Note: the PDK is modified. The flow below ran on IHP SG13G2 with a modified .lib file, in which the cells' delays, pin capacitances and power were randomly rescaled. The results are therefore not those of the original IHP SG13G2. The other PDK files (.lef, .gds, wire RC) are unchanged.

--- src/rtl/btn_pkg.sv ---
// Shared constants and small helpers for the button/switch counter controller.
package btn_pkg;

    // Request indices; lower index wins arbitration.
    localparam logic [1:0] REQ_KEY_UP = 2'd0;
    localparam logic [1:0] REQ_KEY_DN = 2'd1;
    localparam logic [1:0] REQ_SW_UP  = 2'd2;
    localparam logic [1:0] REQ_SW_DN  = 2'd3;

    localparam int NUM_REQ = 4;

    // Resting levels of the raw pins: buttons are active-low, switches active-high.
    localparam logic KEY_IDLE = 1'b1;
    localparam logic SW_IDLE  = 1'b0;

    // Isolate the lowest set bit, giving a one-hot fixed-priority grant.
    function automatic logic [3:0] lowest_set(input logic [3:0] v);
        return v & (~v + 4'd1);
    endfunction

    // Encode a one-hot grant into its request index.
    function automatic logic [1:0] onehot_to_idx(input logic [3:0] oh);
        logic [1:0] idx;
        case (oh)
            4'b0001: idx = REQ_KEY_UP;
            4'b0010: idx = REQ_KEY_DN;
            4'b0100: idx = REQ_SW_UP;
            4'b1000: idx = REQ_SW_DN;
            default: idx = 2'd0;
        endcase
        return idx;
    endfunction

endpackage

--- src/rtl/button_count_ctrl_if.sv ---
// Board-side bundle: raw pins in, counters and event strobe out.
interface button_count_ctrl_if #(
    parameter int CNT_W = 7
);
    logic [1:0]       KEY;
    logic [1:0]       SW;
    logic [CNT_W-1:0] count_KEY;
    logic [CNT_W-1:0] count_SW;
    logic             evt_valid;
    logic [1:0]       evt_id;

    // Board / stimulus side: drives pins, observes counters.
    modport master (
        output KEY,
        output SW,
        input  count_KEY,
        input  count_SW,
        input  evt_valid,
        input  evt_id
    );

    // Controller side.
    modport slave (
        input  KEY,
        input  SW,
        output count_KEY,
        output count_SW,
        output evt_valid,
        output evt_id
    );
endinterface

--- src/rtl/btn_debounce.sv ---
// One input bit: synchroniser, stability counter, accepted level and a
// single-cycle pulse when the accepted level leaves its idle value.
module btn_debounce #(
    parameter int   SYNC_STG  = 2,
    parameter int   DB_CYCLES = 500000,
    parameter logic IDLE      = 1'b0
) (
    input  logic clk,
    input  logic rst_n,
    input  logic raw_i,
    output logic act_o
);
    localparam int CW = (DB_CYCLES > 1) ? $clog2(DB_CYCLES) : 1;
    localparam logic [CW-1:0] CNT_LAST = CW'(DB_CYCLES - 1);

    logic [SYNC_STG-1:0] sync_q;
    logic [CW-1:0]       cnt_q, cnt_d;
    logic                stable_q, stable_d;
    logic                prev_q;
    logic                synced_s;

    assign synced_s = sync_q[SYNC_STG-1];

    // Metastability chain, preset to the idle level so reset looks like "nothing pressed".
    always_ff @(posedge clk or negedge rst_n) begin
        if (!rst_n) begin
            sync_q <= {SYNC_STG{IDLE}};
        end else begin
            sync_q <= {sync_q[SYNC_STG-2:0], raw_i};
        end
    end

    // Accept the synced level only after it has differed for DB_CYCLES consecutive clocks.
    always_comb begin
        cnt_d    = cnt_q;
        stable_d = stable_q;
        if (synced_s == stable_q) begin
            cnt_d = '0;
        end else if (cnt_q == CNT_LAST) begin
            stable_d = synced_s;
            cnt_d    = '0;
        end else begin
            cnt_d = cnt_q + CW'(1);
        end
    end

    // Counter, accepted level and its one-cycle-delayed copy for edge detection.
    always_ff @(posedge clk or negedge rst_n) begin
        if (!rst_n) begin
            cnt_q    <= '0;
            stable_q <= IDLE;
            prev_q   <= IDLE;
        end else begin
            cnt_q    <= cnt_d;
            stable_q <= stable_d;
            prev_q   <= stable_q;
        end
    end

    // Only the transition away from idle is an action; returning to idle is silent.
    assign act_o = (stable_q != IDLE) && (prev_q == IDLE);

endmodule

--- src/rtl/button_count_ctrl.sv ---
// Turns debounced KEY/SW actions into one +1/-1 step each on two counters,
// queuing simultaneous actions and servicing them one per clock by priority.
module button_count_ctrl
    import btn_pkg::*;
#(
    parameter int CNT_W     = 7,
    parameter int DB_CYCLES = 500000,
    parameter int SYNC_STG  = 2
) (
    input  logic                 clk,
    input  logic                 rst_n,
    button_count_ctrl_if.slave   bus
);
    logic [1:0]       rst_sync_q;
    logic             rst_int_n;
    logic [3:0]       req_s;
    logic [3:0]       grant_s;
    logic [1:0]       grant_idx_s;
    logic [3:0]       pend_q, pend_d;
    logic [CNT_W-1:0] count_key_q, count_key_d;
    logic [CNT_W-1:0] count_sw_q, count_sw_d;
    logic             evt_valid_q, evt_valid_d;
    logic [1:0]       evt_id_q, evt_id_d;

    // Reset asserts immediately but releases synchronously to clk.
    always_ff @(posedge clk or negedge rst_n) begin
        if (!rst_n) begin
            rst_sync_q <= 2'b00;
        end else begin
            rst_sync_q <= {rst_sync_q[0], 1'b1};
        end
    end

    assign rst_int_n = rst_sync_q[1];

    btn_debounce #(.SYNC_STG(SYNC_STG), .DB_CYCLES(DB_CYCLES), .IDLE(KEY_IDLE)) u_db_key0 (
        .clk(clk), .rst_n(rst_int_n), .raw_i(bus.KEY[0]), .act_o(req_s[REQ_KEY_UP])
    );
    btn_debounce #(.SYNC_STG(SYNC_STG), .DB_CYCLES(DB_CYCLES), .IDLE(KEY_IDLE)) u_db_key1 (
        .clk(clk), .rst_n(rst_int_n), .raw_i(bus.KEY[1]), .act_o(req_s[REQ_KEY_DN])
    );
    btn_debounce #(.SYNC_STG(SYNC_STG), .DB_CYCLES(DB_CYCLES), .IDLE(SW_IDLE)) u_db_sw0 (
        .clk(clk), .rst_n(rst_int_n), .raw_i(bus.SW[0]), .act_o(req_s[REQ_SW_UP])
    );
    btn_debounce #(.SYNC_STG(SYNC_STG), .DB_CYCLES(DB_CYCLES), .IDLE(SW_IDLE)) u_db_sw1 (
        .clk(clk), .rst_n(rst_int_n), .raw_i(bus.SW[1]), .act_o(req_s[REQ_SW_DN])
    );

    assign grant_s     = lowest_set(pend_q);
    assign grant_idx_s = onehot_to_idx(grant_s);

    // Pending bookkeeping and the shared adder; a new request beats a same-cycle grant clear.
    always_comb begin
        pend_d      = (pend_q & ~grant_s) | req_s;
        count_key_d = count_key_q;
        count_sw_d  = count_sw_q;
        evt_valid_d = 1'b0;
        evt_id_d    = evt_id_q;
        if (grant_s != 4'b0000) begin
            evt_valid_d = 1'b1;
            evt_id_d    = grant_idx_s;
            case (grant_idx_s)
                REQ_KEY_UP: count_key_d = count_key_q + CNT_W'(1);
                REQ_KEY_DN: count_key_d = count_key_q - CNT_W'(1);
                REQ_SW_UP:  count_sw_d  = count_sw_q + CNT_W'(1);
                REQ_SW_DN:  count_sw_d  = count_sw_q - CNT_W'(1);
                default:    begin end
            endcase
        end else begin
            evt_valid_d = 1'b0;
        end
    end

    // State and registered outputs; reset drops any queued requests.
    always_ff @(posedge clk or negedge rst_int_n) begin
        if (!rst_int_n) begin
            pend_q      <= 4'b0000;
            count_key_q <= '0;
            count_sw_q  <= '0;
            evt_valid_q <= 1'b0;
            evt_id_q    <= 2'd0;
        end else begin
            pend_q      <= pend_d;
            count_key_q <= count_key_d;
            count_sw_q  <= count_sw_d;
            evt_valid_q <= evt_valid_d;
            evt_id_q    <= evt_id_d;
        end
    end

    assign bus.count_KEY = count_key_q;
    assign bus.count_SW  = count_sw_q;
    assign bus.evt_valid = evt_valid_q;
    assign bus.evt_id    = evt_id_q;

endmodule
--- src/flat_wrapper.sv ---
// flat-port wrapper written by rule: the top's interface ports become plain ports
module button_count_ctrl_flat import btn_pkg::*;
#(
    parameter int CNT_W     = 7,
    parameter int DB_CYCLES = 500000,
    parameter int SYNC_STG  = 2
)
  (clk, rst_n, bus_KEY, bus_SW, bus_count_KEY, bus_count_SW, bus_evt_valid, bus_evt_id);
  button_count_ctrl_if #(.CNT_W(CNT_W)) bus_i ();
  input  logic clk;
  input  logic rst_n;
  input wire logic [$bits(bus_i.KEY)-1:0] bus_KEY;
  input wire logic [$bits(bus_i.SW)-1:0] bus_SW;
  output wire logic [$bits(bus_i.count_KEY)-1:0] bus_count_KEY;
  output wire logic [$bits(bus_i.count_SW)-1:0] bus_count_SW;
  output wire logic [$bits(bus_i.evt_valid)-1:0] bus_evt_valid;
  output wire logic [$bits(bus_i.evt_id)-1:0] bus_evt_id;
  assign bus_i.KEY = bus_KEY;
  assign bus_i.SW = bus_SW;
  assign bus_count_KEY = bus_i.count_KEY;
  assign bus_count_SW = bus_i.count_SW;
  assign bus_evt_valid = bus_i.evt_valid;
  assign bus_evt_id = bus_i.evt_id;
  button_count_ctrl #(.CNT_W(CNT_W), .DB_CYCLES(DB_CYCLES), .SYNC_STG(SYNC_STG)) u_core (.clk(clk), .rst_n(rst_n), .bus(bus_i));
endmodule
--- config.mk ---
export PLATFORM = ihp-sg13g2
export DESIGN_NAME = button_count_ctrl_flat
export DESIGN_NICKNAME = d
export VERILOG_FILES = /design/src/rtl/btn_pkg.sv /design/src/rtl/button_count_ctrl_if.sv /design/src/rtl/btn_debounce.sv /design/src/rtl/button_count_ctrl.sv /design/src/flat_wrapper.sv
export SDC_FILE = /design/constraint.sdc
export NUM_CORES = 1
export LEC_CHECK = 0
export ABC_AREA = 1
export BUFFER_PORTS_ARGS = -buffer_cell sg13g2_buf_4
export CORE_AREA = 18 18 147 150
export DETAILED_ROUTE_END_ITERATION = 12
export DIE_AREA = 0 0 165 168
export LIB_FILES = /design/modified/sg13g2_stdcell_typ_1p20V_25C.lib
export PLACE_DENSITY = 0.8
export SYNTH_ARGS = -nofsm -noshare
export SYNTH_HDL_FRONTEND = slang
export SYNTH_SLANG_ARGS = --single-unit
--- constraint.sdc ---
create_clock -name clk -period 8.9 [get_ports clk]
set_input_delay 0.445 -clock clk [delete_from_list [all_inputs] [get_ports clk]]
set_output_delay 0.445 -clock clk [all_outputs]
set_load 0.02 [all_outputs]
--- ihp-sg13g2_excerpts/config.mk ---
# Some lines of ihp-sg13g2/config.mk
# A value set with ?= is a default, which the design's own settings replace.
export DONT_USE_CELLS += \
sg13g2_lgcp_1 \
sg13g2_sighold \
sg13g2_slgcp_1 \
sg13g2_dfrbp_2
export CORE_MARGIN ?= 17.5
export PLACE_DENSITY ?= 0.65
export MIN_ROUTING_LAYER    ?= Metal2
export MAX_ROUTING_LAYER    ?= Metal5
--- ihp-sg13g2_excerpts/tech.lef ---
# Some lines of ihp-sg13g2/lef/sg13g2_tech.lef
LAYER Metal1
  TYPE ROUTING ;
  DIRECTION HORIZONTAL ;
  PITCH 0.42 ;
  WIDTH 0.16 ;
END Metal1
LAYER Metal2
  TYPE ROUTING ;
  DIRECTION VERTICAL ;
  PITCH 0.48 ;
  WIDTH 0.20 ;
END Metal2
LAYER Metal3
  TYPE ROUTING ;
  DIRECTION HORIZONTAL ;
  PITCH 0.42 ;
  WIDTH 0.20 ;
END Metal3
LAYER Metal4
  TYPE ROUTING ;
  DIRECTION VERTICAL ;
  PITCH 0.48 ;
  WIDTH 0.20 ;
END Metal4
LAYER Metal5
  TYPE ROUTING ;
  DIRECTION HORIZONTAL ;
  PITCH 0.42 ;
  WIDTH 0.20 ;
END Metal5
# Some lines of ihp-sg13g2/lef/sg13g2_stdcell.lef
SITE CoreSite
  CLASS CORE ;
  SIZE 0.48 BY 3.78 ;
END CoreSite
--- ihp-sg13g2_excerpts/setRC.tcl ---
# Some lines of ihp-sg13g2/setRC.tcl
# Resistance in kohm and capacitance in pF, per um of wire. Final timing uses extracted values instead.
set_layer_rc -layer Metal2 -resistance 2.53519E-03 -capacitance 1.69121E-04
set_layer_rc -layer Metal3 -resistance 1.54329E-03 -capacitance 1.82832E-04
set_layer_rc -layer Metal4 -resistance 6.31424E-04 -capacitance 1.66454E-04
set_layer_rc -layer Metal5 -resistance 6.84051E-04 -capacitance 8.57431E-05
set_wire_rc -signal -resistance 2.07259E-03 -capacitance 1.73072E-04
set_wire_rc -clock -resistance 2.48603E-03 -capacitance 1.44812E-04
--- ihp-sg13g2_excerpts/modified/cells.lib ---
/* modified .lib: these are not the original PDK's values */
/* Excerpt of the modified library that the flow read. Cells: for some kinds of gate, the type with
   the most instances after synthesis of run 1. It also covers part of the worst setup path after
   synthesis of run 1. Delay tables are given for some arcs of that path, cut to the rows and
   columns near its slews and loads. Where several tables fit an arc's edges, the slowest sets its
   delay; tables that set no delay on this path are left out. Further tables are examples, with
   their first few index points only. Other cells, attributes and tables are omitted. */
/* /design/modified/sg13g2_stdcell_typ_1p20V_25C.lib (modified) */
library (sg13g2_stdcell_typ_1p20V_25C) {
  delay_model : table_lookup;
  capacitive_load_unit (1,pf);
  leakage_power_unit : "1pW";
  time_unit : "1ns";
  voltage_unit : "1V";
  input_threshold_pct_fall : 50;
  input_threshold_pct_rise : 50;
  nom_voltage : 1.2;
  output_threshold_pct_fall : 50;
  output_threshold_pct_rise : 50;
  slew_lower_threshold_pct_fall : 20;
  slew_lower_threshold_pct_rise : 20;
  slew_upper_threshold_pct_fall : 80;
  slew_upper_threshold_pct_rise : 80;
  power_lut_template (POWER_7x7ds1) {
    variable_1 : input_transition_time;
    variable_2 : total_output_net_capacitance;
  }
  lu_table_template (TIMING_DELAY_7x7ds1) {
    variable_1 : input_net_transition;
    variable_2 : total_output_net_capacitance;
  }
  power_lut_template (passive_POWER_7x1ds1) {
    variable_1 : input_transition_time;
  }
  cell (sg13g2_a21oi_1) {
    area : 9.072;
    cell_leakage_power : 66.3967;
    pin (Y) {
      direction : "output";
      function : "!((A1*A2)+B1)";
      max_capacitance : 0.3;
    }
    pin (A1) {
      direction : "input";
      capacitance : 0.00343587;
      rise_capacitance : 0.00340395;
      fall_capacitance : 0.00346779;
    }
    pin (A2) {
      direction : "input";
      capacitance : 0.00347642;
      rise_capacitance : 0.00352923;
      fall_capacitance : 0.0034236;
    }
    pin (B1) {
      direction : "input";
      capacitance : 0.00328125;
      rise_capacitance : 0.00336163;
      fall_capacitance : 0.00320088;
    }
  }
  cell (sg13g2_a21oi_2) {
    area : 14.5152;
    pin (Y) {
      direction : "output";
      function : "!((A1*A2)+B1)";
      max_capacitance : 0.6;
      timing () {
        related_pin : "A1";
        timing_sense : negative_unate;
        timing_type : combinational;
        cell_rise (TIMING_DELAY_7x7ds1) {
          index_1 ("0.0966, 0.174");
          index_2 ("0.001, 0.0468");
          values ( \
            "0.10835, 0.339538", \
            "0.129186, 0.383214" \
          );
        }
      }
    }
    pin (A1) {
      direction : "input";
      capacitance : 0.00662687;
      rise_capacitance : 0.00656425;
      fall_capacitance : 0.00668947;
    }
    pin (A2) {
      direction : "input";
      capacitance : 0.00693152;
      rise_capacitance : 0.00703535;
      fall_capacitance : 0.00682769;
    }
    pin (B1) {
      direction : "input";
      capacitance : 0.00642973;
      rise_capacitance : 0.00659108;
      fall_capacitance : 0.00626836;
    }
  }
  cell (sg13g2_and3_1) {
    area : 12.7008;
    cell_leakage_power : 117.33;
    pin (X) {
      direction : "output";
      function : "(A*B*C)";
      max_capacitance : 0.3;
      timing () {
        related_pin : "A";
        timing_sense : positive_unate;
        timing_type : combinational;
        cell_rise (TIMING_DELAY_7x7ds1) {
          index_1 ("0.0186, 0.0966");
          index_2 ("0.001, 0.0234");
          values ( \
            "0.131255, 0.241642", \
            "0.177682, 0.288814" \
          );
        }
      }
    }
    pin (A) {
      direction : "input";
      capacitance : 0.00284001;
      rise_capacitance : 0.00283203;
      fall_capacitance : 0.00284797;
    }
    pin (B) {
      direction : "input";
      capacitance : 0.00281614;
      rise_capacitance : 0.00286331;
      fall_capacitance : 0.00276896;
    }
    pin (C) {
      direction : "input";
      capacitance : 0.00282518;
      rise_capacitance : 0.0028858;
      fall_capacitance : 0.00276455;
    }
  }
  cell (sg13g2_buf_1) {
    area : 7.2576;
    cell_leakage_power : 136.793;
    pin (X) {
      direction : "output";
      function : "A";
      max_capacitance : 0.3;
      timing () {
        related_pin : "A";
        timing_sense : positive_unate;
        timing_type : combinational;
        cell_rise (TIMING_DELAY_7x7ds1) {
          index_1 ("0.0186, 0.0966, 0.174");
          index_2 ("0.001, 0.0234");
          values ( \
            "0.052683, 0.122234", \
            "0.0879528, 0.158182", \
            "0.110015, 0.181026" \
          );
        }
      }
    }
    pin (A) {
      direction : "input";
      capacitance : 0.00208232;
      rise_capacitance : 0.00210931;
      fall_capacitance : 0.00205533;
    }
  }
  cell (sg13g2_dfrbpq_1) {
    area : 48.9888;
    cell_leakage_power : 459.464;
    pin (Q) {
      direction : "output";
      function : "IQ";
      max_capacitance : 0.3;
      timing () {
        related_pin : "CLK";
        timing_sense : non_unate;
        timing_type : rising_edge;
        cell_fall (TIMING_DELAY_7x7ds1) {
          index_1 ("0.0186, 0.0966, 0.174");
          index_2 ("0.039, 0.0648");
          values ( \
            "0.365596, 0.451288", \
            "0.422404, 0.508051", \
            "0.460229, 0.545848" \
          );
        }
      }
    }
    pin (CLK) {
      direction : "input";
      capacitance : 0.00365598;
      rise_capacitance : 0.00391954;
      fall_capacitance : 0.00334848;
      internal_power () {
        rise_power (passive_POWER_7x1ds1) {
          index_1 ("0.0186, 0.0966");
          values ( \
            "0.00673855, 0.0065029" \
          );
        }
      }
    }
    pin (D) {
      direction : "input";
      capacitance : 0.0018739;
      rise_capacitance : 0.00186058;
      fall_capacitance : 0.00188723;
    }
    pin (RESET_B) {
      direction : "input";
      capacitance : 0.00671439;
      rise_capacitance : 0.0067275;
      fall_capacitance : 0.00670346;
    }
    ff (IQ,IQN) {
      clear : "RESET_B'";
      clocked_on : "CLK";
      next_state : "D";
    }
  }
  cell (sg13g2_inv_1) {
    area : 5.4432;
    cell_leakage_power : 46.6224;
    pin (Y) {
      direction : "output";
      function : "!(A)";
      max_capacitance : 0.3;
      internal_power () {
        related_pin : "A";
        rise_power (POWER_7x7ds1) {
          index_1 ("0.0186, 0.0966, 0.174");
          index_2 ("0.001, 0.0234");
          values ( \
            "0.000880655, 0.00113247", \
            "0.000880394, 0.000992293", \
            "0.000986812, 0.000959987" \
          );
        }
      }
    }
    pin (A) {
      direction : "input";
      capacitance : 0.00361299;
      rise_capacitance : 0.00367819;
      fall_capacitance : 0.00354779;
    }
  }
  cell (sg13g2_inv_8) {
    area : 18.144;
    pin (Y) {
      direction : "output";
      function : "!(A)";
      max_capacitance : 2.4;
      timing () {
        related_pin : "A";
        timing_sense : negative_unate;
        timing_type : combinational;
        cell_rise (TIMING_DELAY_7x7ds1) {
          index_1 ("0.174, 0.3294");
          index_2 ("0.001, 0.1872");
          values ( \
            "0.0607615, 0.266701", \
            "0.0732546, 0.352602" \
          );
        }
      }
    }
    pin (A) {
      direction : "input";
      capacitance : 0.0282879;
      rise_capacitance : 0.0287936;
      fall_capacitance : 0.0277821;
    }
  }
  cell (sg13g2_mux2_1) {
    area : 18.144;
    cell_leakage_power : 221.705;
    pin (X) {
      direction : "output";
      function : "(!S*A0)+(S*A1)";
      max_capacitance : 0.3;
      timing () {
        related_pin : "A0";
        timing_sense : positive_unate;
        timing_type : combinational;
        cell_rise (TIMING_DELAY_7x7ds1) {
          index_1 ("0.0186, 0.0966");
          index_2 ("0.001, 0.0234, 0.039");
          values ( \
            "0.120532, 0.228273, 0.295996", \
            "0.174713, 0.282962, 0.350832" \
          );
        }
      }
    }
    pin (A0) {
      direction : "input";
      capacitance : 0.00367033;
      rise_capacitance : 0.00372637;
      fall_capacitance : 0.00361427;
    }
    pin (A1) {
      direction : "input";
      capacitance : 0.00380769;
      rise_capacitance : 0.00386351;
      fall_capacitance : 0.00375186;
    }
    pin (S) {
      direction : "input";
      capacitance : 0.00666641;
      rise_capacitance : 0.0067275;
      fall_capacitance : 0.00660532;
    }
  }
  cell (sg13g2_nand2_1) {
    area : 7.2576;
    cell_leakage_power : 47.1224;
    pin (Y) {
      direction : "output";
      function : "!(A*B)";
      max_capacitance : 0.3;
      internal_power () {
        related_pin : "B";
        rise_power (POWER_7x7ds1) {
          index_1 ("0.0186, 0.0966, 0.174");
          index_2 ("0.001, 0.0234, 0.039");
          values ( \
            "0.0010358, 0.00111414, 0.00110104", \
            "0.000954796, 0.00104186, 0.00104462", \
            "0.00101657, 0.00100911, 0.00102882" \
          );
        }
      }
    }
    pin (A) {
      direction : "input";
      capacitance : 0.00346312;
      rise_capacitance : 0.00351317;
      fall_capacitance : 0.00341306;
    }
    pin (B) {
      direction : "input";
      capacitance : 0.00357374;
      rise_capacitance : 0.00371524;
      fall_capacitance : 0.00343224;
    }
  }
  cell (sg13g2_nand2_2) {
    area : 10.8864;
    pin (Y) {
      direction : "output";
      function : "!(A*B)";
      max_capacitance : 0.6;
      timing () {
        related_pin : "A";
        timing_sense : negative_unate;
        timing_type : combinational;
        cell_fall (TIMING_DELAY_7x7ds1) {
          index_1 ("0.0186, 0.0966, 0.174");
          index_2 ("0.001, 0.0468");
          values ( \
            "0.0413609, 0.191446", \
            "0.0725097, 0.253129", \
            "0.0900845, 0.306706" \
          );
        }
      }
    }
    pin (A) {
      direction : "input";
      capacitance : 0.00670994;
      rise_capacitance : 0.00682106;
      fall_capacitance : 0.00659884;
    }
    pin (B) {
      direction : "input";
      capacitance : 0.00685576;
      rise_capacitance : 0.00714277;
      fall_capacitance : 0.00656874;
    }
  }
  cell (sg13g2_nor2_1) {
    area : 7.2576;
    cell_leakage_power : 96.1913;
    pin (Y) {
      direction : "output";
      function : "!(A+B)";
      max_capacitance : 0.3;
      timing () {
        related_pin : "A";
        timing_sense : negative_unate;
        timing_type : combinational;
        cell_rise (TIMING_DELAY_7x7ds1) {
          index_1 ("0.0186, 0.0966, 0.174");
          index_2 ("0.001, 0.0234, 0.039");
          values ( \
            "0.0717309, 0.295688, 0.44921", \
            "0.112194, 0.348908, 0.502947", \
            "0.13418, 0.395345, 0.551348" \
          );
        }
      }
    }
    pin (A) {
      direction : "input";
      capacitance : 0.00422655;
      rise_capacitance : 0.00418693;
      fall_capacitance : 0.00426616;
    }
    pin (B) {
      direction : "input";
      capacitance : 0.00405749;
      rise_capacitance : 0.00415995;
      fall_capacitance : 0.00395502;
    }
  }
  cell (sg13g2_o21ai_1) {
    area : 9.072;
    cell_leakage_power : 159.566;
    pin (Y) {
      direction : "output";
      function : "!((A1+A2)*B1)";
      max_capacitance : 0.3;
      timing () {
        related_pin : "B1";
        timing_sense : negative_unate;
        timing_type : combinational;
        when : "(!A1 * A2)";
        cell_fall (TIMING_DELAY_7x7ds1) {
          index_1 ("0.0186, 0.0966");
          index_2 ("0.001, 0.0234");
          values ( \
            "0.0445774, 0.183115", \
            "0.0749253, 0.240761" \
          );
        }
      }
    }
    pin (A1) {
      direction : "input";
      capacitance : 0.00364127;
      rise_capacitance : 0.00374131;
      fall_capacitance : 0.00354123;
    }
    pin (A2) {
      direction : "input";
      capacitance : 0.00360785;
      rise_capacitance : 0.00380974;
      fall_capacitance : 0.00340595;
    }
    pin (B1) {
      direction : "input";
      capacitance : 0.0034664;
      rise_capacitance : 0.00356359;
      fall_capacitance : 0.00336921;
    }
  }
  cell (sg13g2_or2_1) {
    area : 9.072;
    pin (X) {
      direction : "output";
      function : "(A+B)";
      max_capacitance : 0.3;
      timing () {
        related_pin : "B";
        timing_sense : positive_unate;
        timing_type : combinational;
        cell_fall (TIMING_DELAY_7x7ds1) {
          index_1 ("0.0186, 0.0966, 0.174");
          index_2 ("0.001, 0.0234");
          values ( \
            "0.0885968, 0.155319", \
            "0.121516, 0.18913", \
            "0.144864, 0.214038" \
          );
        }
      }
    }
    pin (A) {
      direction : "input";
      capacitance : 0.00318469;
      rise_capacitance : 0.0031725;
      fall_capacitance : 0.00319687;
    }
    pin (B) {
      direction : "input";
      capacitance : 0.00296328;
      rise_capacitance : 0.00303016;
      fall_capacitance : 0.0028964;
    }
  }
  cell (sg13g2_or4_1) {
    area : 14.5152;
    cell_leakage_power : 93.0817;
    pin (X) {
      direction : "output";
      function : "(A+B+C+D)";
      max_capacitance : 0.3;
    }
    pin (A) {
      direction : "input";
      capacitance : 0.00333833;
      rise_capacitance : 0.00335532;
      fall_capacitance : 0.00332134;
    }
    pin (B) {
      direction : "input";
      capacitance : 0.00322132;
      rise_capacitance : 0.0032666;
      fall_capacitance : 0.00317606;
    }
    pin (C) {
      direction : "input";
      capacitance : 0.00317906;
      rise_capacitance : 0.00324483;
      fall_capacitance : 0.00311331;
    }
    pin (D) {
      direction : "input";
      capacitance : 0.00307315;
      rise_capacitance : 0.00320768;
      fall_capacitance : 0.00293863;
    }
  }
  cell (sg13g2_tiehi) {
    area : 7.2576;
    cell_leakage_power : 55.7435;
    pin (L_HI) {
      direction : "output";
      function : "1";
    }
  }
  cell (sg13g2_xnor2_1) {
    area : 14.5152;
    cell_leakage_power : 144.128;
    pin (Y) {
      direction : "output";
      function : "!(A^B)";
      max_capacitance : 0.3;
      timing () {
        related_pin : "B";
        timing_sense : positive_unate;
        timing_type : combinational;
        when : "A";
        cell_fall (TIMING_DELAY_7x7ds1) {
          index_1 ("0.0966, 0.174");
          index_2 ("0.001, 0.0234");
          values ( \
            "0.166333, 0.316194", \
            "0.199597, 0.351309" \
          );
        }
      }
    }
    pin (A) {
      direction : "input";
      capacitance : 0.00573423;
      rise_capacitance : 0.00576808;
      fall_capacitance : 0.00570037;
    }
    pin (B) {
      direction : "input";
      capacitance : 0.00519008;
      rise_capacitance : 0.0052118;
      fall_capacitance : 0.00516835;
    }
  }
}
The following results are with the modified .lib, not the original.
* Yosys cells after proc, flatten, opt, wreduce, memory -nomap -nowiden
Cells that the tools add are included.
** Cells by class
- Mux-type cells :: 12
- Add/sub/neg operators :: 9
- Bitwise operators :: 13
- Divide/modulo/power cells :: 0
- Multiply operators :: 0
- Eq/ne operators :: 14
- Shift operators :: 0
- Reductions and logical operators :: 14
- $lt $le $gt $ge :: 0
** Operator list (count)
- $mux 19 :: 8
- $add 19x1->19 const B :: 4
- $eq 19x19->1 const B :: 4
- $pmux 7 s2 :: 2
- $add 7x1->7 const B :: 2
- $sub 7x1->7 const B :: 2
- $reduce_and 2->1 :: 6
- $and 4x4->4 :: 2
- $not 1->1 :: 8
- $not 4->4 :: 2
- $pmux 2 s3 :: 1
- $add 4x1->4 const B :: 1
- $eq 1x1->1 :: 4
- $eq 2x2->1 const B :: 2
- $eq 4x2->1 const B :: 1
- $eq 4x3->1 const B :: 1
- $eq 4x4->1 const B :: 1
- $logic_and 1x1->1 :: 4
- $or 4x4->4 :: 1
- $reduce_bool 2->1 :: 2
- $reduce_bool 4->1 :: 1
- $eq 2x1->1 const B :: 1
- $logic_not 2->1 :: 1
- $mux 1 :: 1
** Storage, ports and cells
- Memory bits (read-only) :: 0
- Register bits :: 115
- RAM bits :: 0
- Memories :: 0
- Input bits :: 6
- Logic and storage cells :: 84
- Latch bits :: 0

* Longest topological paths before layout
Gate-level depths: netlist of run 1.
- Depth after elaboration :: 8
- Gate-level depth with buffers :: 16
- Gate-level depth less buffers :: 15

* Modules after synthesis
From an unflattened synthesis of run 1, not the netlist that was laid out.
** Unflattened totals
- Cell total of the unflattened synthesis :: 598
- Area, all modules :: 9825.0 µm²
** By module, submodules not included
- btn_debounce at u_core.u_db_key0 ... :: area an instance 1894.2 µm², cells each 113, instances 2
- btn_debounce at u_core.u_db_sw0 ... :: area an instance 1888.8 µm², cells each 112, instances 2
- button_count_ctrl :: area an instance 2258.9 µm², cells each 148, instances 1

* Least setup slack after synthesis of run 1
No wires, ideal clock.
- Kind :: register -> register
- Start :: register u_core.pend_q[0]
- End :: register u_core.count_key_q[5] (netlist: u_core.bus.count_KEY[5])
- Buffers on the path :: 0
- Cell stages (with the launch flop) :: 12
- Data arrival time :: 2.154 ns
- Library setup time :: 0.212 ns
- Setup slack :: 6.533 ns
- Period minus slack after synthesis :: 2.367 ns
- Cell sequence :: dfrbpq_1 > inv_8 > nand2_2 > xnor2_1 > nand2_2 > o21ai_1 > o21ai_1 > a21oi_2 > or2_1 > nand2b_2 > a21oi_2 > xor2_1
** Between the ends
- Word-level cells in the longest chain between the ends :: 8
** Ends and longest elaborated chain
- from (decl) :: RTL line button_count_ctrl.sv:19 : logic [3:0] pend_q, pend_d;
- from (signal assigned) :: RTL line button_count_ctrl.sv:83 : pend_q <= pend_d;
- $not 4->4 :: RTL line btn_pkg.sv:18 : return v & (~v + 4'd1);
- $add 4x1->4 :: RTL line btn_pkg.sv:18
- $and 4x4->4 * :: RTL line btn_pkg.sv:18
- $eq 4x4->1 (tied with other cells) :: RTL line btn_pkg.sv:24 : case (oh)
- $pmux 2 s3 :: RTL line btn_pkg.sv:24
- $eq 2x1->1 or $logic_not 2->1 (tied branches) :: RTL line button_count_ctrl.sv:62 : case (grant_idx_s)
- $reduce_bool 2->1 (no source line)
- $reduce_and 2->1 (no source line)
- to (signal assigned) :: RTL line button_count_ctrl.sv:84 : count_key_q <= count_key_d;
- to (decl) :: RTL line button_count_ctrl.sv:20 : logic [CNT_W-1:0] count_key_q, count_key_d;
Every way passes the cells marked *; elsewhere a longest branch is shown, timed or not.
A chain may end at the register's enable or synchronous reset.

* Worst setup path in the final report of run 1
- Start :: register u_core.pend_q[0]
- End :: register u_core.count_sw_q[6] (netlist: u_core.bus.count_SW[6])
** Between the ends
- Word-level cells in the longest chain between the ends :: 8
** Ends and longest elaborated chain
- $not 4->4 :: RTL line btn_pkg.sv:18
- $add 4x1->4 :: RTL line btn_pkg.sv:18
- $and 4x4->4 * :: RTL line btn_pkg.sv:18
- $eq 4x4->1 (tied with other cells) :: RTL line btn_pkg.sv:24
- $pmux 2 s3 :: RTL line btn_pkg.sv:24
- $eq 2x2->1 :: RTL line button_count_ctrl.sv:62
- $reduce_bool 2->1 (no source line)
- $reduce_and 2->1 (no source line)
- to (signal assigned) :: RTL line button_count_ctrl.sv:85 : count_sw_q <= count_sw_d;
- to (decl) :: RTL line button_count_ctrl.sv:21 : logic [CNT_W-1:0] count_sw_q, count_sw_d;
Marked as above.

* The excerpt's cells in the synthesized netlist of run 1
** Cells by type
- dfrbpq_1 :: count 115, total area 5633.7 µm²
- inv_1 :: count 106, total area 577.0 µm²
- nand2_1 :: count 80, total area 580.6 µm²
- a21oi_1 :: count 48, total area 435.5 µm²
- o21ai_1 :: count 43, total area 390.1 µm²
- nor2_1 :: count 33, total area 239.5 µm²
- or4_1 :: count 22, total area 319.3 µm²
- and3_1 :: count 14, total area 177.8 µm²
- xnor2_1 :: count 11, total area 159.7 µm²
- buf_1 :: count 10, total area 72.6 µm²
- nand2_2 :: count 8, total area 87.1 µm²
- or2_1 :: count 5, total area 45.4 µm²
- mux2_1 :: count 4, total area 72.6 µm²
- a21oi_2 :: count 3, total area 43.5 µm²
- inv_8 :: count 2, total area 36.3 µm²
- tiehi :: count 1, total area 7.3 µm²
- other types (15) :: count 82, total area 836.4 µm²
- total :: count 587, total area 9714.3 µm²

* Slew, load and delay along the worst setup path after synthesis of run 1
No wires, ideal clock.
** Launch
- Kind :: register -> register
- Clock arrival at the launching flip-flop :: 0.0000 ns
** Arc by arc
- dfrbpq_1 :: arc CLK -> Q, edge in and out rise -> fall, slew at the input 0.0000 ns, fanout 3, load capacitance 0.0402 pF, arc delay 0.3560 ns, arrival at the output 0.3560 ns
- inv_8 :: arc A -> Y, edge in and out fall -> rise, slew at the input 0.1929 ns, fanout 3, load capacitance 0.0141 pF, arc delay 0.0774 ns, arrival at the output 0.4334 ns
- nand2_2 :: arc A -> Y, edge in and out rise -> fall, slew at the input 0.0680 ns, fanout 6, load capacitance 0.0260 pF, arc delay 0.1536 ns, arrival at the output 0.5870 ns
- xnor2_1 :: arc B -> Y, edge in and out fall -> fall, slew at the input 0.1400 ns, fanout 2, load capacitance 0.0106 pF, arc delay 0.2494 ns, arrival at the output 0.8363 ns
- nand2_2 :: arc A -> Y, edge in and out fall -> rise, slew at the input 0.1594 ns, fanout 2, load capacitance 0.0071 pF, arc delay 0.0907 ns, arrival at the output 0.9270 ns
- o21ai_1 :: arc B1 -> Y, edge in and out rise -> fall, slew at the input 0.0829 ns, fanout 2, load capacitance 0.0086 pF, arc delay 0.1240 ns, arrival at the output 1.0510 ns
- o21ai_1 :: arc A2 -> Y, edge in and out fall -> rise, slew at the input 0.1084 ns, fanout 2, load capacitance 0.0118 pF, arc delay 0.2497 ns, arrival at the output 1.3007 ns
- a21oi_2 :: arc A1 -> Y, edge in and out rise -> fall, slew at the input 0.2317 ns, fanout 3, load capacitance 0.0115 pF, arc delay 0.1971 ns, arrival at the output 1.4978 ns
- or2_1 :: arc B -> X, edge in and out fall -> fall, slew at the input 0.1396 ns, fanout 2, load capacitance 0.0060 pF, arc delay 0.1498 ns, arrival at the output 1.6476 ns
- nand2b_2 :: arc A_N -> Y, edge in and out fall -> fall, slew at the input 0.0407 ns, fanout 2, load capacitance 0.0133 pF, arc delay 0.1831 ns, arrival at the output 1.8307 ns
- a21oi_2 :: arc A1 -> Y, edge in and out fall -> rise, slew at the input 0.1030 ns, fanout 1, load capacitance 0.0053 pF, arc delay 0.1321 ns, arrival at the output 1.9627 ns
- xor2_1 :: arc B -> X, edge in and out rise -> rise, slew at the input 0.1274 ns, fanout 1, load capacitance 0.0019 pF, arc delay 0.1914 ns, arrival at the output 2.1542 ns
** End of the path
- Data arrival time :: 2.1542 ns
- Data required time :: 8.6876 ns
- Setup slack :: 6.5334 ns

The following results are with the modified .lib, not the original.
==> summary by stage, run 1 <==
Final layout
The total non-filler cell area in the finished layout is 0.0110 sq mm. The number of antenna cells inserted is 0. The layout has 770 filler cells. The signed area change from the synthesized netlist to the final layout is 12.9%. The share of cells above drive strength 1 is 13.0%. For this run, the post-layout net count is 670.

Critical path
The arrival time at the worst endpoint is about 3.4 ns. The critical path is of the flip-flop to flip-flop type. The worst path required time is 9.16 ns. STA classifies the critical path startpoint as a flip-flop.

The maximum fanout encountered on the critical timing path is 7. The worst setup path is captured at a flip-flop.

GRT
In this run the most used layer during global routing was Metal2. Entering global routing, the biggest net connects 17 pins. For this run, global-route usage on Metal4 was measured as 0%. The first global-routing pass estimated 23100 microns of wire. The via count of the first global-routing pass is around 4.0k. Global routing used 6.96% of the available tracks across all layers. In the global route stage, Metal2 resource usage came out at 19.1%.

For this run, global-route usage on Metal3 was measured as 9.61%. The number of antenna violations at the first check in global routing is 0. The leftover overflow at the end of global routing is 0.

Power and ir drop
The internal power is 581 uW. The portion of total power attributed to sequential cells is roughly 56%. Net switching is between 20% and 30% of the power. The peak supply drop is 0.000869 V.

Combinational logic burns under 10% of the power. The clock network is responsible for 41.7% of the overall power. The analysis attributes to net switching a power of 189 uW.

For this design the ratio of total power to cell area is 70.2 mW/mm^2. Summed over all cells, the static leakage comes to 397 nW.

Routing
Across all layers, the routed design uses 3964 vias. The average wire per standard cell is 20.0 microns. The via density per instance is roughly 6. The count of nets left with antenna violations once routing finished came out at 0.

The post-route DRC violation count is 0. The iteration-0 DRC count of the detailed router is around 180. The final wirelength is 13500 microns. The first detailed-routing pass ran for 4 iterations.

STA
The fraction of the cycle the final worst path needs is 35.7%. The final number of max-transition violations is 0. The transition time at the pin with the least slew margin is 0.736 ns.

The number of max-fanout violations in the final report is 1. Setup slack closes at 5.73 ns. Subtracting the final worst setup slack from the clock period gives 3.17 ns. Adding up every negative setup slack in the final design gives 0 ns. The worst slew margin relative to its limit is 70.6%.

The final count of hold timing violations is 0. Setup repair after global routing left no endpoint under its margin. The maximum clock frequency is 315 MHz.

The final worst clock skew is 0.00882 ns. The final number of setup-violating endpoints is 0.

Yosys
The area of the mapped netlist is 0.00971 sq mm. The synthesized netlist contains 31 unique library cells. After synthesis, flip-flops and latches occupy 58.0% of the total area. A synthesized cell averages 16.5 sq um. Synthesis produced a netlist whose cell count is 587. The synthesized netlist net count is 593. For this run, the number of Yosys warnings is 1. The leading register cell type out of synthesis is sg13g2_dfrbpq_1. Synthesis inferred 115 register bits.

Die
The floorplan has 34 rows. The effective utilization at floorplan is 58.8%. The area of the core region is 0.0165 sq mm. The area enclosed by the die boundary is ~0.028 sq mm. The flow inserted 0 tap cells. The top-level I/O count is 23. The die is 168 microns tall. The floorplan step set the die width to ~170 microns.

Placed design
The placed instances occupy a cell area of 0.0100 sq mm. Routability-driven placement finished with a final weighted congestion of between 0.4 and 0.5. The pre-CTS worst setup slack is 5.74 ns. The count of buffers added on input and output ports is 22. The wire-length estimate of the detail-placed layout is 9550 microns.

Clock tree
The number of buffers on the longest clock path is 3. The post-CTS setup repair buffer count is 0. The depth of the CTS H-tree is 5. After clock tree synthesis, the clock-pin slew on the worst setup and hold paths is 0.04 ns. The number of buffers inserted by hold repair at cts is 0. The root buffer cell is sg13g2_buf_4. The number of gates resized after cts is 0. For the worst-skew pair, the clock arrives at the later sink with an insertion delay of 0.45 ns. Buffers inserted during clock tree synthesis total 49. CTS saw 115 sinks. The TritonCTS clock tree is built.

Status
The run finished, with violations left. The final reports fail on fanout limit.

Min path
The type of the worst min-delay path is input port to flip-flop.

Job
Across the run, the number of max-cap violations was 0.
==> logic make-up after synthesis <==
group	count (synthesis)	synth area share, %
and+or+nand+nor	225	21.3
buffers and inverters	128	8.01
DFF	115	58.0
AOI/OAI and AO/OA	95	9.06
xor gates and xnor gates	19	2.84
muxes	4	0.747
other	1	0.0747
==> cell usage in the layout, fill, tap and decap left out, drive strengths merged <==
| cell type | netlist | final |
|---|---|---|
| or4 | 22 | 22 |
| nor2 | 34 | 34 |
| nor4 | 4 | 4 |
| mux2 | 4 | 4 |
| nor2b | 4 | 4 |
| dfrbpq | 115 | 115 |
| xor2 | 8 | 8 |
| and3 | 14 | 14 |
| a21oi | 51 | 51 |
| inv | 110 | 123 |
| buf | 18 | 93 |
| tiehi | 1 | 1 |
| nor3 | 6 | 6 |
| nand3 | 22 | 22 |
| o21ai | 43 | 43 |
| nand2 | 88 | 88 |
| nand2b | 12 | 12 |
| and2 | 1 | 1 |
| nand4 | 9 | 9 |
| or2 | 5 | 5 |
| or3 | 4 | 4 |
| xnor2 | 11 | 11 |
| a22oi | 1 | 1 |
==> power by group through the flow <==
stage          Combinational (mW)  Sequential, mW  Clock [mW]
4_1_cts                    0.0187           0.431       0.325
2_1_floorplan             0.00707           0.446           0
3_5_place_dp               0.0185           0.436           0
6_report                   0.0185           0.431       0.321
3_3_place_gp               0.0178           0.436           0
5_1_grt                    0.0210           0.431       0.354
==> cells in the mapped netlist, drive strengths merged, types with 4 or more instances <==
cell type	n	share of area [%]
nor2	34	2.6
nor3	6	0.56
nand4	9	1.0
o21ai	43	4.0
nand3	22	2.1
buf	18	1.6
xor2	8	1.2
or3	4	0.52
nand2	88	6.9
inv	110	6.5
a21oi	51	4.9
nor4	4	0.45
nor2b	4	0.37
xnor2	11	1.6
or2	5	0.47
dfrbpq	115	58
or4	22	3.3
and3	14	1.8
nand2b	12	1.2
mux2	4	0.75
==> metal layers <==
metal | wire, microns | part of all wire (%) | up-vias
Metal2 | 7860 | 58 | 1741
Metal3 | 5360 | 40 | 73
Metal5 | 0 | 0 | -
Metal1 | - | - | 2150
Metal4 | 266 | 2.0 | 0
==> flip-flops by register name, summed over array words and instances, names as in the netlist, 2 cells and up <==
register	flops
u_core.rst_sync_q	2
u_core.u_db_key1.sync_q	2
u_core.bus.count_KEY	7
u_core.bus.evt_id	2
u_core.u_db_sw0.cnt_q	19
u_core.bus.count_SW	7
u_core.u_db_key1.cnt_q	19
u_core.u_db_sw1.cnt_q	19
u_core.u_db_sw0.sync_q	2
u_core.u_db_key0.cnt_q	19
u_core.u_db_key0.sync_q	2
u_core.u_db_sw1.sync_q	2
u_core.pend_q	4
==> cell type report <==
cell class | instances | area, sq um | share of cell area, %
clock buffer | 49 | 856 | 7.81
clock inverter | 13 | 70.8 | 0.645
inverter | 110 | 628 | 5.72
multi-input combinational | 343 | 3290 | 30.0
sequential | 115 | 5630 | 51.4
tie | 1 | 7.26 | 0.0662
timing repair buffer | 44 | 479 | 4.37
==> path summary, 6_finish.rpt <==
| path | endpoint | slack (ns) | cells past startpoint | from |
|---|---|---|---|---|
| setup / recovery | u_core.bus.count_SW[6]$_DFFE_PN0P_ | 5.73 | 13 | u_core.pend_q[0]$_DFF_PN0_ |
| hold / removal | u_core.u_db_sw0.sync_q[0]$_DFF_PN0_ | 0.11 | 1 | bus_SW[0] |
| setup reg to reg | u_core.bus.count_SW[6]$_DFFE_PN0P_ | 5.73 | 13 | u_core.pend_q[0]$_DFF_PN0_ |
| hold reg to reg | u_core.u_db_sw1.sync_q[1]$_DFF_PN0_ | 0.30 | 0 | u_core.u_db_sw1.sync_q[0]$_DFF_PN0_ |
| max in group asynchronous | u_core.u_db_key1.cnt_q[14]$_DFF_PN0_ | 6.99 | 4 | u_core.rst_sync_q[1]$_DFF_PN0_ |
| min in group asynchronous | u_core.rst_sync_q[0]$_DFF_PN0_ | 0.23 | 1 | rst_n |
==> through the flow <==
stage | std cells | power, mW | util, % | hold WS (ns)
after floorplan | 587 | 0.453 | - | 0.282
after global placement | 613 | 0.454 | 60.7 | 0.283
after global routing | 675 | 0.806 | 66.4 | 0.0684
after CTS | 675 | 0.775 | 66.4 | 0.0950
after detailed placement | 613 | 0.454 | 60.7 | 0.283
final | 675 | 0.770 | 66.4 | 0.110
==> worst max-delay path, cell delays in order (launching register included) <==
cell and delay (ns):
sg13g2_dfrbpq_1 0.39, sg13g2_nor2_2 0.21, sg13g2_nand3_1 0.68, sg13g2_nand2b_1 0.33, sg13g2_a21oi_2 0.24, sg13g2_nand2_2 0.09
sg13g2_nand3_1 0.19, sg13g2_nand2_2 0.14, sg13g2_nand2_2 0.12, sg13g2_nand2_1 0.13, sg13g2_nand2_1 0.11, sg13g2_nand2_1 0.07
sg13g2_nand2_1 0.11, sg13g2_xnor2_1 0.17
No activity file was read; power rests on OpenSTA's default activity.
==> inputs of run 2 (changes only) <==
- ABC_AREA: 1 -> 0
- CORE_AREA: 18 18 147 150 -> 18 18 155 158
- DIE_AREA: 0 0 165 168 -> 0 0 173 176
- PLACE_DENSITY: 0.8 -> 0.77
- clock period: 8.9 -> 2.75 ns (I/O delays scaled with it)
The following results are with the modified .lib, not the original.
==> summary by stage, run 2 <==
Status
The run finished, with violations left. The final reports fail on fanout limit.

Min path
The type of the worst min-delay path is input port to flip-flop.

GRT
The leftover overflow at the end of global routing is 0 (unchanged). The global-route wire length before repair is 24800 microns (+7.5%). The number of antenna violations at the first check in global routing was 0 (unchanged).

The overall global routing resource usage was 6.78% (-0.17 points). The largest net degree at the start of global routing was 17 (unchanged). The via count of the first global-routing pass is 4015 (+1.1%).

Die
The number of well-tap cells placed is 0 (unchanged). The placement row count came to 36 (+5.9%). The area enclosed by the die boundary is 0.0304 sq mm (+9.8%). The chip height is 176 microns (+4.8%). The effective utilization at floorplan is 54.5% (-4.3 points).

The top-level I/O count is 23 (unchanged). The die width was 173 microns (+4.8%). The area of the core region came to 0.0186 sq mm (+12%).

STA
The fraction of the cycle the final worst path needs is 79.1% (+43 points). The sum of negative setup slack is 0 ns (unchanged). The post-route minimum period is 2.18 ns (-0.999 ns). The worst slew margin relative to its limit is 70.2% (-0.44 points). The final number of max-transition violations is 0 (unchanged). The worst-case setup margin in the final layout was 0.575 ns (-5.15 ns). The final worst clock skew came to 0.00973 ns (+0.000907 ns). The transition time at the pin with the least slew margin is 0.747 ns (+0.0110 ns). The number of max-fanout violations in the final report is 1 (unchanged). The worst hold slack is 0.202 ns (+0.0920 ns). The final count of hold timing violations is 0 (unchanged).

The maximum clock frequency came to 460 MHz (+46%). Setup repair after global routing left no endpoint under its margin. The final number of setup-violating endpoints came to 0 (unchanged).

Clock tree
The clock-pin slew of the registers on the worst-case setup and hold paths is 0.04 ns (about the same). The CTS buffer count came to 49 (unchanged). The number of buffers on the longest clock path was 3 (unchanged). The total number of clock tree sinks came to 115 (unchanged). The post-CTS setup repair buffer count came to 0 (unchanged). The TritonCTS clock tree is built. The depth of the CTS H-tree came to 5 (unchanged).

The clock network latency to the later pin of the worst-skew pair was 0.45 ns (about the same). The tree is rooted in a sg13g2_buf_4.

Final layout
In the layout the commonest cells are sg13g2_dfrbpq_1 (114), sg13g2_nor2_1 (77), sg13g2_buf_4 (55). The share of cells above drive strength 1 is 11.9% (-1.1 points). The total non-filler cell area in the finished layout is 0.0112 sq mm (+2.3%).

The final net count was 625 (-6.7%). The final design utilization is 60.5% (-5.9 points). The number of antenna cells inserted was 0 (unchanged). The most common cell after layout, fill and taps aside is sg13g2_dfrbpq_1. The area growth from synthesis to layout is 11.0%. The final cell count without fillers was 630 (-6.7%). The fill cell total of the finished layout is 924 (+20%).

Power and ir drop
The power per cell area is 224 mW/mm^2 (+220%). The total power is 2.52 mW (+230%). The leakage power of the design is 502 nW (+26%). The peak supply drop is 0.00529 V (+510%).

Yosys
The commonest cells after synthesis are sg13g2_dfrbpq_1 (115), sg13g2_nor2_1 (77), sg13g2_xnor2_1 (47). The share of the synthesized area in the top cell type is 55.8% (-2.2 points). The cell type with the highest aggregate area in the netlist is sg13g2_dfrbpq_1.

The area of the mapped netlist was 0.0101 sq mm (+4.0%). The synthesized netlist net count is 569 (-4.0%). The total of warnings raised by yosys is 1 (unchanged). The library cell with the highest instance count after synthesis is sg13g2_dfrbpq_1. The register area share after synthesis was 55.8% (-2.2 points). The leading register cell type out of synthesis is sg13g2_dfrbpq_1. The number of different library cells in the post-synthesis netlist is 31 (unchanged). By area the synthesized netlist is led by sg13g2_dfrbpq_1 (56%), sg13g2_xnor2_1 (6.8%), sg13g2_nor2_1 (5.5%).

The post-synthesis instance total came to 563 (-4.1%). The synthesized area divided by synthesized cell count came to 17.9 sq um (+8.4%). The register bit count reported by yosys is 115 (unchanged).

Placed design
The placed cell count was 563 (-8.2%). The placement-stage cell area was 0.0102 sq mm (+1.7%). The weighted congestion reported at the end of routability-driven placement was 0.482 (+6.6%). The pre-CTS worst setup slack is 0.658 ns (-5.08 ns). The number of buffers inserted by port buffering is 22 (unchanged).

The post-detailed-placement half-perimeter wirelength is 10000 microns (+5.1%).

Critical path
The type of the setup path with the least slack is flip-flop to flip-flop. The setup slack on the worst flop-to-flop path is 0.58 ns (-5.15 ns). The maximum fanout encountered on the critical timing path is 7 (unchanged). The worst path required time was 2.94 ns (-6.22 ns).

The kind of start point of the critical path is a flip-flop. The arrival time at the worst endpoint was 2.37 ns (-1.06 ns). STA classifies the critical path endpoint as a flip-flop.

Routing
The number of detailed-route iterations in the first pass is 4 (unchanged). The via density per instance is 6.35 (+8.2%). The post-route DRC violation count is 0 (unchanged). The detailed-route via count came to 4002 (+0.96%). The post-route antenna net violation count is 0 (unchanged). The iteration-0 DRC count of the detailed router came to 194 (+10%). The final wirelength is 14400 microns (+7.0%). The average wire per standard cell is 22.9 microns (+15%).

Job
The number of max-cap violations is 0 (unchanged).
==> run 2: cell types whose count changed after synthesis, moves of 21 or more <==
cell and delta:
sg13g2_inv_1 -80, sg13g2_nand2_1 -53, sg13g2_nor2_1 +44, sg13g2_a21oi_1 -36, sg13g2_xnor2_1 +36, sg13g2_buf_1 +34, sg13g2_xor2_1 +23, sg13g2_nand4_1 +21
==> run 2: kinds of logic (layout without fill, tap and decap cells) <==
family / count (synthesis) / count (layout) / share of synthesized area, %
compound gates: 38 / 38 / 3.47
xor+xnor: 78 / 78 / 11.2
buf+inv: 84 / 151 / 6.11
flops: 115 / 115 / 55.8
mux: 8 / 8 / 1.44
other cells: 1 / 1 / 0.0718
simple gates: 239 / 239 / 22.0
==> run 2: final timing paths <==
| kind | startpoint | endpoint | depth (start not counted) |
|---|---|---|---|
| max | u_core.u_db_sw0.cnt_q[5]$_DFF_PN0_ | u_core.u_db_sw0.cnt_q[8]$_DFF_PN0_ | 4 |
| min | bus_SW[0] | u_core.u_db_sw0.sync_q[0]$_DFF_PN0_ | 2 |
| max reg2reg | u_core.u_db_sw0.cnt_q[5]$_DFF_PN0_ | u_core.u_db_sw0.cnt_q[8]$_DFF_PN0_ | 4 |
| min reg2reg | u_core.u_db_key0.sync_q[0]$_DFF_PN1_ | u_core.u_db_key0.sync_q[1]$_DFF_PN1_ | 0 |
| max in group asynchronous | u_core.rst_sync_q[1]$_DFF_PN0_ | u_core.pend_q[2]$_DFF_PN0_ | 3 |
| min in group asynchronous | rst_n | u_core.rst_sync_q[1]$_DFF_PN0_ | 2 |
==> run 2: critical path, stage by stage (launching register included) <==
cell,delay (ns)
sg13g2_dfrbpq_1,0.34
sg13g2_nor4_1,0.40
sg13g2_nand4_1,0.33
sg13g2_o21ai_1,0.63
sg13g2_nor2_1,0.23
==> run 2: repair_timing <==
item,in CTS,in global routing
hold endpoints to repair,6,0
hold buffers,5,0
resized for setup,0,0
endpoints found under the setup margin,0,0
==> run 2: report_power, final <==
part | internal (mW) | switching, mW
clock | 0.483 | 0.568
combinational | 0.0145 | 0.0475
sequential | 1.39 | 0.0152
total | 1.89 | 0.631
==> run 2: cell type report <==
type	count	area, sq um	area share, %
timing repair buffer	63	662	5.90
multi-input combinational	363	3850	34.3
clock inverter	13	70.8	0.631
inverter	26	142	1.26
clock buffer	49	856	7.63
sequential	115	5640	50.2
tie	1	7.26	0.0647
==> run 2: metal layers <==
layer | vias to the layer above | track usage, % | routed length [microns] | share of wire (%)
Metal1 | 2086 | - | - | -
Metal4 | 0 | 0.345 | 619 | 4.3
Metal3 | 130 | 9.44 | 5930 | 41
Metal5 | - | 0 | 0 | 0
Metal2 | 1786 | 18.6 | 7880 | 55
